## config.mk

```make
export PLATFORM = ihp-sg13g2
export DESIGN_NAME = iic_cfg_sequencer
export DESIGN_NICKNAME = d
export VERILOG_FILES = /design/src/rtl/iic_seq_pkg.sv /design/src/rtl/iic_seq_gap_timer.sv /design/src/rtl/iic_cfg_sequencer.sv
export SDC_FILE = /design/constraint.sdc
export NUM_CORES = 1
export LEC_CHECK = 0
export BUFFER_PORTS_ARGS = -buffer_cell sg13g2_buf_2
export CORE_UTILIZATION = 55
export DETAILED_ROUTE_END_ITERATION = 6
export PLACE_DENSITY = 0.93
export SYNTH_ARGS = -nofsm -noshare
export SYNTH_HDL_FRONTEND = slang
export SYNTH_SLANG_ARGS = --single-unit
```

## constraint.sdc

```tcl
create_clock -name CLK_IN -period 3.16 [get_ports CLK_IN]
set_input_delay 0.158 -clock CLK_IN [delete_from_list [all_inputs] [get_ports CLK_IN]]
set_output_delay 0.158 -clock CLK_IN [all_outputs]
set_load 0.05 [all_outputs]
```

## src/rtl/iic_seq_pkg.sv

```systemverilog
// Shared types and constants for the IIC boot-time configuration sequencer.
// Holds the sequencer state enum, command-table entry field positions and
// the index reported when the switch front end itself fails to initialise.
package iic_seq_pkg;

  typedef enum logic [3:0] {
    ST_IDLE,
    ST_FETCH,
    ST_LOAD,
    ST_REQ,
    ST_XFER,
    ST_VREQ,
    ST_VXFER,
    ST_CHECK,
    ST_GAP,
    ST_DONE,
    ST_FAIL
  } seq_state_t;

  // Command table entry: {LAST, DAD[6:0], ADR[7:0], DATA[7:0]}
  localparam int ENTRY_W  = 24;
  localparam int LAST_BIT = 23;
  localparam int DAD_MSB  = 22;
  localparam int DAD_LSB  = 16;
  localparam int ADR_MSB  = 15;
  localparam int ADR_LSB  = 8;
  localparam int DATA_MSB = 7;
  localparam int DATA_LSB = 0;

  // Reported on ERR_IDX_OUT when the switch init failure forces FAIL
  localparam logic [7:0] FAIL_IDX = 8'hFF;

  // Channel byte count is encoded as count-1, so 8'h00 means one byte
  localparam logic [7:0] NUM_ONE_BYTE = 8'h00;

endpackage

```

## src/rtl/iic_seq_gap_timer.sv

```systemverilog
// Retry gap timer: 16-bit load/decrement counter with a zero flag.
// Latency: load and decrement take effect on the next CLK_IN edge; saturates at 0.
// Ports: CLK_IN/RESET_IN (async, active-high), load + load_val, dec, zero.
module iic_seq_gap_timer (
  input  logic        CLK_IN,
  input  logic        RESET_IN,
  input  logic        load,
  input  logic [15:0] load_val,
  input  logic        dec,
  output logic        zero
);

  logic [15:0] cnt;

  always_ff @(posedge CLK_IN or posedge RESET_IN) begin
    if (RESET_IN) begin
      cnt <= '0;
    end else if (load) begin
      cnt <= load_val;
    end else if (dec && (cnt != 16'd0)) begin
      cnt <= cnt - 16'd1;
    end
  end

  assign zero = (cnt == 16'd0);

endmodule

```

## src/rtl/iic_cfg_sequencer.sv

```systemverilog
// Boot-time config sequencer: walks a table of 1-byte IIC register writes,
// retrying failed entries after a gap; START to first IIC_REQ_OUT is 3 cycles.
// Backpressure: IIC_REQ_OUT holds until IIC_RAK_IN, completion waits for IIC_BSY_IN low.
// Ports: CLK_IN, RESET_IN (async, active-high), START_IN, status BUSY/DONE/FAIL_OUT,
//   ERR_IDX_OUT, table port TBL_ADR_OUT/TBL_DAT_IN (1-cycle read), channel request
//   IIC_*_OUT, channel response IIC_*_IN, INIT_ERR_IN (switch init failure).
// Build option: define IIC_SEQ_VERIFY_EN to read back and compare each clean write.
module iic_cfg_sequencer #(
  parameter logic [7:0]  ENTRIES = 8'd32,
  parameter logic [1:0]  RETRY   = 2'd3,
  parameter logic [15:0] GAP     = 16'd2000
) (
  input  logic        CLK_IN,
  input  logic        RESET_IN,
  input  logic        START_IN,
  output logic        BUSY_OUT,
  output logic        DONE_OUT,
  output logic        FAIL_OUT,
  output logic [7:0]  ERR_IDX_OUT,
  output logic [7:0]  TBL_ADR_OUT,
  input  logic [23:0] TBL_DAT_IN,
  output logic        IIC_REQ_OUT,
  output logic [7:0]  IIC_NUM_OUT,
  output logic [6:0]  IIC_DAD_OUT,
  output logic [7:0]  IIC_ADR_OUT,
  output logic        IIC_RNW_OUT,
  output logic [7:0]  IIC_WDT_OUT,
  input  logic        IIC_RAK_IN,
  input  logic        IIC_WDA_IN,
  input  logic        IIC_WAE_IN,
  input  logic        IIC_BSY_IN,
  input  logic [7:0]  IIC_RDT_IN,
  input  logic        IIC_RVL_IN,
  input  logic        IIC_EOR_IN,
  input  logic        IIC_ERR_IN,
  input  logic        INIT_ERR_IN
);

  import iic_seq_pkg::*;

  seq_state_t  state;
  logic [7:0]  index;
  logic [1:0]  attempt;
  logic        err_f;
  logic        last_f;
  logic        init_pend;
  logic        xfer_end;
  logic        abort;
  logic        tmr_dec;
  logic        tmr_zero;
  logic        unused_in;

  // Write-acknowledge status is informational only; a missing WDA is not an error.
`ifdef IIC_SEQ_VERIFY_EN
  logic        rvl_seen;
  logic        rd_bad;

  // Readback fails on a data mismatch, a channel error, or BSY falling with no RVL.
  assign rd_bad = (IIC_RVL_IN && (IIC_RDT_IN != IIC_WDT_OUT)) ||
                  (IIC_ERR_IN && IIC_BSY_IN) ||
                  (!IIC_BSY_IN && !rvl_seen && !IIC_RVL_IN);
  assign unused_in = ^{IIC_WDA_IN, IIC_WAE_IN, IIC_EOR_IN};
`else
  assign unused_in = ^{IIC_WDA_IN, IIC_WAE_IN, IIC_EOR_IN, IIC_RVL_IN, IIC_RDT_IN};
`endif

  assign TBL_ADR_OUT = index;
  assign IIC_NUM_OUT = NUM_ONE_BYTE;

  // A transaction is complete on the first BSY-low cycle after RAK.
  assign xfer_end = ((state == ST_XFER) || (state == ST_VXFER)) && !IIC_BSY_IN;

  // Switch init failure: immediate when nothing is on the channel, otherwise
  // remembered in init_pend and taken once the outstanding transfer completes.
  assign abort = (INIT_ERR_IN && (state inside {ST_FETCH, ST_LOAD, ST_CHECK, ST_GAP, ST_DONE})) ||
                 (xfer_end && (init_pend || INIT_ERR_IN));

  // The timer is loaded at transfer end so CHECK counts as the first idle gap cycle.
  assign tmr_dec = (state == ST_CHECK) || (state == ST_GAP);

  iic_seq_gap_timer u_gap_timer (
    .CLK_IN   (CLK_IN),
    .RESET_IN (RESET_IN),
    .load     (xfer_end),
    .load_val (GAP - 16'd1),
    .dec      (tmr_dec),
    .zero     (tmr_zero)
  );

  always_ff @(posedge CLK_IN or posedge RESET_IN) begin
    if (RESET_IN) begin
      state       <= ST_IDLE;
      index       <= '0;
      attempt     <= '0;
      err_f       <= 1'b0;
      last_f      <= 1'b0;
      init_pend   <= 1'b0;
      BUSY_OUT    <= 1'b0;
      DONE_OUT    <= 1'b0;
      FAIL_OUT    <= 1'b0;
      ERR_IDX_OUT <= '0;
      IIC_REQ_OUT <= 1'b0;
      IIC_DAD_OUT <= '0;
      IIC_ADR_OUT <= '0;
      IIC_RNW_OUT <= 1'b0;
      IIC_WDT_OUT <= '0;
`ifdef IIC_SEQ_VERIFY_EN
      rvl_seen    <= 1'b0;
`endif
    end else begin
      init_pend <= init_pend | INIT_ERR_IN;
      if (abort) begin
        state       <= ST_FAIL;
        BUSY_OUT    <= 1'b0;
        FAIL_OUT    <= 1'b1;
        ERR_IDX_OUT <= FAIL_IDX;
      end else begin
        case (state)
          ST_IDLE, ST_DONE, ST_FAIL: begin
            if (START_IN) begin
              state       <= ST_FETCH;
              index       <= '0;
              attempt     <= '0;
              init_pend   <= 1'b0;
              BUSY_OUT    <= 1'b1;
              DONE_OUT    <= 1'b0;
              FAIL_OUT    <= 1'b0;
              ERR_IDX_OUT <= '0;
            end
          end
          ST_FETCH: state <= ST_LOAD;
          ST_LOAD: begin
            // Retries reuse the captured entry; only a fresh fetch reloads it.
            if (attempt == 2'd0) begin
              last_f      <= TBL_DAT_IN[LAST_BIT];
              IIC_DAD_OUT <= TBL_DAT_IN[DAD_MSB:DAD_LSB];
              IIC_ADR_OUT <= TBL_DAT_IN[ADR_MSB:ADR_LSB];
              IIC_WDT_OUT <= TBL_DAT_IN[DATA_MSB:DATA_LSB];
            end
            IIC_RNW_OUT <= 1'b0;
            IIC_REQ_OUT <= 1'b1;
            err_f       <= 1'b0;
            state       <= ST_REQ;
          end
          ST_REQ: begin
            if (IIC_RAK_IN) begin
              IIC_REQ_OUT <= 1'b0;
              err_f       <= err_f | IIC_ERR_IN;
              state       <= ST_XFER;
            end
          end
          ST_XFER: begin
            err_f <= err_f | (IIC_ERR_IN & IIC_BSY_IN);
            if (!IIC_BSY_IN) begin
`ifdef IIC_SEQ_VERIFY_EN
              if (!err_f) begin
                IIC_RNW_OUT <= 1'b1;
                IIC_REQ_OUT <= 1'b1;
                rvl_seen    <= 1'b0;
                state       <= ST_VREQ;
              end else begin
                state <= ST_CHECK;
              end
`else
              state <= ST_CHECK;
`endif
            end
          end
`ifdef IIC_SEQ_VERIFY_EN
          ST_VREQ: begin
            if (IIC_RAK_IN) begin
              IIC_REQ_OUT <= 1'b0;
              err_f       <= err_f | IIC_ERR_IN;
              state       <= ST_VXFER;
            end
          end
          ST_VXFER: begin
            err_f <= err_f | rd_bad;
            if (IIC_RVL_IN) rvl_seen <= 1'b1;
            if (!IIC_BSY_IN) state <= ST_CHECK;
          end
`endif
          ST_CHECK: begin
            if (!err_f) begin
              // The last table slot ends the walk even without LAST; no wrap.
              if (last_f || (index == (ENTRIES - 8'd1))) begin
                state    <= ST_DONE;
                DONE_OUT <= 1'b1;
                BUSY_OUT <= 1'b0;
              end else begin
                index   <= index + 8'd1;
                attempt <= '0;
                state   <= ST_FETCH;
              end
            end else if (attempt < RETRY) begin
              attempt <= attempt + 2'd1;
              state   <= ST_GAP;
            end else begin
              state       <= ST_FAIL;
              FAIL_OUT    <= 1'b1;
              BUSY_OUT    <= 1'b0;
              ERR_IDX_OUT <= index;
            end
          end
          ST_GAP: begin
            if (tmr_zero) state <= ST_LOAD;
          end
          default: state <= ST_IDLE;
        endcase
      end
    end
  end

endmodule
```

# Word-level counts from Yosys, hierarchy flattened
# Cells that the tools add are included.
word_totals:
  in_bits: 43
  wordCells: 124
  regBits: 68
  out_inout_bits: 52
classes:
  addsub: 3
  eq_ne: 25
  bitwise_logic: 5
  reduce_logical: 30
  n_mux: 45
  n_lt_le_gt_ge: 1
op_table:
  columns: ["operator", "n"]
  rows:
  - ["$mux W8", 6]
  - ["$mux W16", 2]
  - ["$pmux W8 S2", 2]
  - ["$mux W4", 7]
  - ["$pmux W4 S7", 1]
  - ["$ne A3 B3 Y1 const B", 7]
  - ["$logic_not A16 Y1", 1]
  - ["$mux W1", 16]
  - ["$reduce_bool A16 Y1", 1]
  - ["$sub A16 B1 Y16 const B", 1]
  - ["$reduce_and A5 Y1", 3]
  - ["$eq A4 B3 Y1 const B", 3]
  - ["$eq A4 B4 Y1 const B", 3]
  - ["$reduce_and A4 Y1", 3]
  - ["$mux W2", 5]
  - ["$reduce_and A3 Y1", 3]
  - ["$add A8 B1 Y8 const B", 1]
  - ["$eq A4 B2 Y1 const B", 2]
  - ["$eq A8 B5 Y1 const B", 1]
  - ["$ne A2 B2 Y1 const B", 4]
  - ["$pmux W1 S2", 4]
  - ["$reduce_bool A2 Y1", 3]
  - ["$reduce_bool A3 Y1", 2]
  - ["$logic_or A1 B1 Y1", 5]
  - ["18 further kinds", 23]

# Longest topological paths before layout
# Gate-level depths: netlist of run 1.
depth:
  word_depth: 7
  ltp_mapped: 8
  ltp_nobuf: 5

# Modules after synthesis
# From an unflattened synthesis of run 1, not the netlist that was laid out.
unflattened:
  hier_cells: 405
  area_unflattened_um2: 6805.1
by_module_without_submodules:
  columns: ["module", "cells_each", "area_each_um2", "instances", "seq_area_each_um2"]
  rows:
  - ["iic_cfg_sequencer", 262, 4824.1, 1, 2547.4]
  - ["iic_seq_gap_timer", 143, 1981.0, 1, 783.8]

# Worst setup path after synthesis of run 1
# Ideal clock, no wire load.
synth_path:
  path_type: "register to register"
  startpoint: "register index[0] (netlist: TBL_ADR_OUT[0])"
  endpoint: "register BUSY_OUT"
  required_time_ns: 3.034
  synth_period_minus_slack_ns: 1.277
  setup_time_ns: 0.126
  setup_slack_ns: 1.883
  path_stages_with_launch: 7
  path_buffers: 1
  t_arrival_ns: 1.150
  path_cell_list: "dfrbpq_1 and3_2 nand4_1 buf_1 a221oi_1 nand2b_1 a21oi_1"
synth_via:
  elab_chain_cells: 4
synth_rtl:
  columns: ["item", "line", "text"]
  rows:
  - ["start, declared", "iic_cfg_sequencer.sv:42", "logic [7:0] index;"]
  - ["start signal, assigned", "iic_cfg_sequencer.sv:191", "index <= index + 8'd1;"]
  - ["$eq A8 B5 Y1", "iic_cfg_sequencer.sv:186", "if (last_f || (index == (ENTRIES - 8'd1))) begin"]
  - ["$logic_or A1 B1 Y1", "iic_cfg_sequencer.sv:186", null]
  - ["$ne A4 B3 Y1 (no line)", null, null]
  - ["$reduce_and A4 Y1 (no line)", null, null]
  - ["end signal, assigned", "iic_cfg_sequencer.sv:125", "BUSY_OUT <= 1'b1;"]
  - ["end signal, assigned", "iic_cfg_sequencer.sv:189", "BUSY_OUT <= 1'b0;"]
  - ["end signal, assigned", "iic_cfg_sequencer.sv:201", "BUSY_OUT <= 1'b0;"]
  - ["end, declared", "iic_cfg_sequencer.sv:16", "output logic BUSY_OUT,"]
# Every way passes these cells.
# A chain may end at the register's enable or synchronous reset.

# Final worst setup path of run 1
layout_path:
  startpoint: "register state[0]"
  endpoint: "register ERR_IDX_OUT[7]"
layout_via:
  elab_chain_cells: 7
  word_cells_on_any_way: 23
  classes_between: "eq/ne (11); mux (2); reduce/logical (10)"
layout_rtl:
  columns: ["item", "line", "text"]
  rows:
  - ["start, declared", "iic_cfg_sequencer.sv:41", "seq_state_t state;"]
  - ["start signal, assigned", "iic_cfg_sequencer.sv:92", "state <= ST_IDLE;"]
  - ["start signal, assigned", "iic_cfg_sequencer.sv:113", "state <= ST_FAIL;"]
  - ["start signal, assigned", "iic_cfg_sequencer.sv:121", "state <= ST_FETCH;"]
  - ["parallel branches: the longest is 7 deep, another holds $reduce_bool A5 Y1", null, null]
  - ["end signal, assigned", "iic_cfg_sequencer.sv:202", "ERR_IDX_OUT <= index;"]
  - ["end, declared", "iic_cfg_sequencer.sv:19", "output logic [7:0] ERR_IDX_OUT,"]
# Parallel ways; which one is timed is not known.

==> results of run 1 <==
-- layer usage --
layer   GRT usage  wire length, µm  vias up
Metal4          0              471        0
Metal2     0.2303             7315     1411
Metal1          -                -     1546
Metal3     0.1199             5009      103
Metal5          0                0        -
-- timing repair --
action                                 in CTS  in global routing
setup buffers                               0                  0
endpoints found under the hold margin       0                 20
hold buffers                                0                 20
-- cell families (layout without fill, tap and decap cells) --
| kind of cell | Yosys count | count (layout) | share of synthesized area |
|---|---|---|---|
| AO/OA/AOI/OAI | 63 | 63 | 0.09809 |
| flip-flops | 68 | 68 | 0.5176 |
| other | 1 | 9 | 0.001128 |
| multiplexers | 26 | 26 | 0.07359 |
| XOR/XNOR | 9 | 9 | 0.02030 |
| AND/OR/NAND/NOR | 144 | 144 | 0.2320 |
| buffers and inverters | 41 | 164 | 0.05723 |
-- per-stage QoR --
step | utilization | setup WS (ns) | cell area [µm²]
after detailed placement | 0.6213 | 1.502 | 7071
after CTS | 0.6615 | 1.473 | 7528
after global placement | 0.6213 | 1.591 | 7071
final | 0.6902 | 1.457 | 7855
after global routing | 0.6902 | 1.275 | 7855
after floorplan | - | 1.606 | 6494
-- state kept, by name, summed over array words and instances, names as in the netlist --
| signal | count |
|---|---|
| init_pend | 1 |
| ERR_IDX_OUT | 8 |
| FAIL_OUT | 1 |
| attempt | 2 |
| IIC_ADR_OUT | 8 |
| state | 4 |
| IIC_WDT_OUT | 8 |
| err_f | 1 |
| IIC_REQ_OUT | 1 |
| last_f | 1 |
| u_gap_timer.cnt | 16 |
| DONE_OUT | 1 |
| BUSY_OUT | 1 |
| TBL_ADR_OUT | 8 |
| IIC_DAD_OUT | 7 |
-- worst register-to-register path, stage delays in order, from the launching register on --
cell	delay, ns
sg13g2_dfrbpq_1	0.27
sg13g2_buf_1	0.18
sg13g2_nand2_2	0.13
sg13g2_nor2_1	0.26
sg13g2_a22oi_1	0.27
sg13g2_buf_1	0.16
sg13g2_buf_1	0.13
sg13g2_nor2b_1	0.09
sg13g2_o21ai_1	0.08
-- cell type report --
class,count,area (µm²),area share
clock inverters,12,65.32,0.008316
inverters,12,65.32,0.008316
clock buffers,17,391.9,0.04990
tie cells,9,65.32,0.008316
flip-flops and latches,68,3331,0.4241
repair buffers,123,1207,0.1536
multi-input cells,242,2729,0.3474
-- Yosys cell counts (5+ instances only) --
| cell | count |
|---|---|
| sg13g2_o21ai_1 | 23 |
| sg13g2_inv_1 | 12 |
| sg13g2_buf_1 | 17 |
| sg13g2_xnor2_1 | 7 |
| sg13g2_buf_4 | 5 |
| sg13g2_nand3_1 | 16 |
| sg13g2_or3_1 | 5 |
| sg13g2_dfrbpq_1 | 68 |
| sg13g2_or2_1 | 6 |
| sg13g2_nand2b_1 | 5 |
| sg13g2_a21oi_1 | 23 |
| sg13g2_nand4_1 | 8 |
| sg13g2_nor3_1 | 6 |
| sg13g2_nor4_2 | 8 |
| sg13g2_or4_1 | 10 |
| sg13g2_a21o_1 | 10 |
| sg13g2_nor4_1 | 8 |
| sg13g2_nor2b_1 | 12 |
| sg13g2_mux2_1 | 25 |
| sg13g2_and2_1 | 5 |
| sg13g2_nor2_1 | 18 |
| sg13g2_nand2_1 | 22 |
-- where the power goes --
group	switching, W	internal (W)	total [W]
Combinational	0.000838	0.000499	0.00134
Clock	0.000249	0.000393	0.000642
Sequential	0.000174	0.00162	0.00179
Total	0.00126	0.00251	0.00377
-- final timing paths --
check,depth (start not counted),endpoint
max in group asynchronous,6,ERR_IDX_OUT[7]
worst min register to register,2,u_gap_timer.cnt[15]
worst min-delay path,2,IIC_DAD_OUT[3]
worst max-delay path,8,ERR_IDX_OUT[7]
min in group asynchronous,2,IIC_WDT_OUT[1]
worst max register to register,8,ERR_IDX_OUT[7]
==> metrics.yaml, run 1 <==
clock_tree:
  path_clk_slew_ns: 0.03
  ctsResizeCount: 0
  clkSinkCount: 68
  h-tree-depth: 4
  cts_inserted_buffers: 17
  tritoncts: "done"
  cts_buffer_depth: 2
  clock-root-buffer: "sg13g2_buf_4"
  clock_insertion_delay_at_the_later_pin_of_the_skew_report_ns: 0.33
floorplanning:
  design.portCount: 95
  fp.dieW_um: 143.2
  floorplan.die_area_um2: 20500
  floorplan.tapcells: 0
  core.rowCount: 28
  initial_core_util: 0.5655
  fp.coreArea_um2: 11380
  die_height_um: 143.2
timing:
  report.final.slew_viol_count: 0
  tightest_slew_ns: 0.3832
  rsz0062_at_grt: "no"
  max_fanout_violation_count: 1
  timing.final.crit_share: 0.5390
  holdWs_ns: 0.02425
  period_minus_slack_ns: 1.703
  timing.setup.tns_ns: 0
  timing.final.hold_violations: 0
  relSlewSlack: 0.8472
  finClkSkew_ns: 0.005115
  maximum_clock_frequency_ghz: 0.5872
  finalSetupViolations: 0
worst_setup_path:
  required_arrival_time_at_the_worst_endpoint_ns: 3.36
  critical_path.cell_chain: "buf_1 > nand2_2 > nor2_1 > a22oi_1 > buf_1 > buf_1 > nor2b_1 > o21ai_1"
  timing.critical_path.slowest_cell_delay_ns: 0.27
  worstSetupPathType: "register to register"
  start_kind: "register"
  crit_path_frequent_cell: "sg13g2_buf_1"
  reg2reg_slack_ns: 1.46
  crit_path_end_kind: "register"
  critical_path.startpoint: "state[0]"
  r2r-start: "state[0]"
  cp.arrival_ns: 1.91
  path_max_fanout: 7
  timing.critical_path.slowest_stage_cell: "sg13g2_dfrbpq_1"
  critical_path.top_delay_family: "simple AND/OR/NAND/NOR gates"
  path_buf_inv: 3
route:
  detail_route.iter0.violations: 328
  first_pass_iters: 4
  post_drt_via_cell_ratio: 6.335
  finalWirelength_um: 12800
  wl_per_cell_um: 26.49
  drc: 0
  routed_vias: 3060
  drt.antenna.violating_nets: 0
synth:
  synth.yosys.seq_area_share: 0.5176
  synth_top_area_frac: 0.5176
  ys_types: 37
  post_synthesis_instance_total: 352
  cell_area_after_technology_mapping_um2: 6436
  synthesis.area_per_instance_um2: 18.28
  synth.area.top_cells: "sg13g2_dfrbpq_1, sg13g2_mux2_1, sg13g2_a21oi_1, sg13g2_o21ai_1, sg13g2_nor4_2"
  synth_ff_type: "sg13g2_dfrbpq_1"
  synth-warning-count: 1
  synth_area_leader_cell: "sg13g2_dfrbpq_1"
  ys_seq_elements: 68
cells_and_area:
  nNetsFinal: 516
  final_cells: 483
  antenna-diode-count: 0
  fill_cells: 512
  syn_to_final_growth_pct: 22.05
  layout.cells.most_common: "sg13g2_buf_2"
  most_used_cells_in_the_layout_excluding_fill_and_tap_cells: "sg13g2_buf_2, sg13g2_dfrbpq_1, sg13g2_buf_1"
  post_route_cells_drive_above_1_share: 0.2195
power:
  pwr_density_cell_nw_per_um2: 480.3
  finalPower_w: 0.003772
  static-leakage-power_nw: 279.2
  vdd_drop_max_mv: 10.96
min_path:
  class_of_the_worst_hold_path: "input pin to register"
  hold_path.startpoint: "TBL_DAT_IN[19]"
status:
  run_status: "finished, violations left"
  failing_checks: "max-fanout violations"
run:
  maxCapViolCount: 0
grt:
  gr-usage-all-layers: 0.08436
  maximum_number_of_pins_on_one_net_before_global_route_repair: 17
  global_route_overflow: 0
  grt_pass1_vias: 2909
  grt_pass1_wl_um: 19240
  antenna_violations_before_repair: 0
placed_design:
  dp.cells: 434
  io_buffers: 73
  gpl.final_weighted_congestion: 0.5550
  detailed_place_hpwl_um: 9502
Power figures use the tool's default switching activity.
==> inputs of run 2 (changes only) <==
Settings changed: CORE_UTILIZATION 55 to 54, PLACE_DENSITY 0.93 to 0.92.
Clock period 3.16 ns to 1.6 ns, I/O delays scaled along.
==> run 2 against run 1 <==
The flow still finishes with violations (max-fanout violations). Register-to-register slack lost 1.3 ns. Non-clock buffer count grew 17. Critical path depth unchanged. Core utilization grew 1.2 points. Hold slack lost 0.0068 ns. Die area increased by 1.4%. Power is 100% higher. Clock skew hardly changed.
==> metrics.yaml, run 2 (synthesized netlist as in run 1, its figures left out) <==
worst_setup_path:
  worstSetupPathType: "register to register"
  cp.arrival_ns: 1.68
  path_max_fanout: 8
  critical_path.startpoint: "state[3]"
  r2r-start: "state[3]"
  required_arrival_time_at_the_worst_endpoint_ns: 1.81
  crit_path_frequent_cell: "sg13g2_buf_1"
  start_kind: "register"
  timing.critical_path.slowest_stage_cell: "sg13g2_dfrbpq_1"
  crit_path_end_kind: "register"
  reg2reg_slack_ns: 0.13
  critical_path.cell_chain: "buf_1 > inv_1 > nand4_1 > nand3_1 > buf_2 > buf_1 > nor4_1 > a21o_1"
  timing.critical_path.slowest_cell_delay_ns: 0.21
timing:
  finClkSkew_ns: 0.005029
  period_minus_slack_ns: 1.466
  fin_ws_ns: 0.1341
  report.final.slew_viol_count: 0
  relSlewSlack: 0.8707
  tightest_slew_ns: 0.3242
  timing.final.crit_share: 0.9162
  timing.setup.tns_ns: 0
  maximum_clock_frequency_ghz: 0.6822
  timing.final.hold_violations: 0
  rsz0062_at_grt: "no"
  max_fanout_violation_count: 1
  finalSetupViolations: 0
power:
  static-leakage-power_nw: 278.2
  pwr_density_cell_nw_per_um2: 936.7
  p_sw_frac: 0.3359
  vdd_drop_max_mv: 10.34
  internal_power_w: 0.005014
  power.net_switching_w: 0.002536
  combinationalPowerShare: 0.360
  pwr-share-clk: 0.168
  finalPower_w: 0.007551
  seqPwrFrac: 0.472
clock_tree:
  tritoncts: "done"
  h-tree-depth: 4
  path_clk_slew_ns: 0.03
  cts_buffer_depth: 2
  clock-root-buffer: "sg13g2_buf_4"
  clock_insertion_delay_at_the_later_pin_of_the_skew_report_ns: 0.33
  clkSinkCount: 68
  cts_inserted_buffers: 17
cells_and_area:
  layout.cells.most_common: "sg13g2_buf_2"
  post_route_cells_drive_above_1_share: 0.2260
  antenna-diode-count: 0
  largest_register_ffs: 16
  syn_to_final_growth_pct: 25.26
  nNetsFinal: 533
  registers.top_by_ff_count: "u_gap_timer.cnt"
  finalCoreUtilization: 0.7021
  most_used_cells_in_the_layout_excluding_fill_and_tap_cells: "sg13g2_buf_2, sg13g2_dfrbpq_1, sg13g2_buf_1"
  final_cells: 500
route:
  first_pass_iters: 5
  detail_route.iter0.violations: 267
  routed_vias: 3207
  wl_per_cell_um: 27.28
  drt.antenna.violating_nets: 0
  post_drt_via_cell_ratio: 6.414
  finalWirelength_um: 13640
  drc: 0
status:
  run_status: "finished, violations left"
  failing_checks: "max-fanout violations"
grt:
  gr-usage-all-layers: 0.09156
  grt_pass1_vias: 3094
  maximum_number_of_pins_on_one_net_before_global_route_repair: 17
  global_route_overflow: 0
  antenna_violations_before_repair: 0
  grt_pass1_wl_um: 21530
floorplanning:
  die_height_um: 144.2
  floorplan.die_area_um2: 20790
  initial_core_util: 0.5605
  fp.dieW_um: 144.2
  core.rowCount: 28
  fp.coreArea_um2: 11480
  design.portCount: 95
  floorplan.tapcells: 0
min_path:
  class_of_the_worst_hold_path: "input pin to register"
  hold_path.startpoint: "INIT_ERR_IN"
run:
  maxCapViolCount: 0
placed_design:
  gpl.final_weighted_congestion: 0.5492
  place_worst_setup_slack_ns: 0.1643
  detailed_place_hpwl_um: 9558
  io_buffers: 73
  dp.cells: 441
-- run 2: cell count changes in the layout (fill, tap and decap cells not counted) --
cell	previous run	this run
sg13g2_dlygate4sd3_1	20	26
sg13g2_buf_1	30	34
sg13g2_buf_2	73	77
sg13g2_buf_4	1	4
-- run 2: path summary, 6_finish.rpt --
check / endpoint / cells after the start
worst max-delay path: TBL_ADR_OUT[6] / 8
worst min-delay path: err_f / 3
worst max register to register: TBL_ADR_OUT[6] / 8
worst min register to register: DONE_OUT / 2
max in group asynchronous: TBL_ADR_OUT[6] / 4
min in group asynchronous: IIC_REQ_OUT / 2
-- run 2: power by group through the flow --
stage               logic [W]  registers, W  clock network, W
floorplan             0.00131       0.00420                 0
global placement      0.00254       0.00353                 0
detailed placement    0.00263       0.00357                 0
CTS                   0.00268       0.00356           0.00128
global route          0.00292       0.00363           0.00137
finish                0.00272       0.00356           0.00127
-- run 2: stage by stage --
stage | hold WS, ns | cell area [µm²]
global placement | 0.2721 | 7151
global route | 0.007278 | 8061
finish | 0.01744 | 8061
floorplan | 0.1959 | 6494
CTS | 0.004300 | 8032
detailed placement | 0.2734 | 7151
-- run 2: area by class of cell --
type,instances,area (µm²)
clock inverters,12,65.32
flip-flops and latches,68,3331
tie cells,9,65.32
inverters,12,65.32
repair buffers,140,1413
multi-input cells,242,2729
fillers,495,3420
clock buffers,17,391.9
-- run 2: critical path, delay by kind of cell, from the launching register on --
| kind | cells | cell delay [ns] |
|---|---|---|
| AOI/OAI and AO/OA | 1 | 0.10 |
| buffers and inverters | 4 | 0.60 |
| DFF | 1 | 0.21 |
| and+or+nand+nor | 3 | 0.43 |
-- run 2: timing repair --
action                     CTS  global route
setup buffers                0             4
setup endpoints to repair    0             4
hold buffers                26             0
resized for setup            0             0
hold endpoints to repair    26             0
-- run 2: per-layer routing --
metal / wire length, µm / global-route usage
Metal5: 0 / 0
Metal4: 762 / 0.001096
Metal3: 5091 / 0.1194
Metal2: 7786 / 0.2647
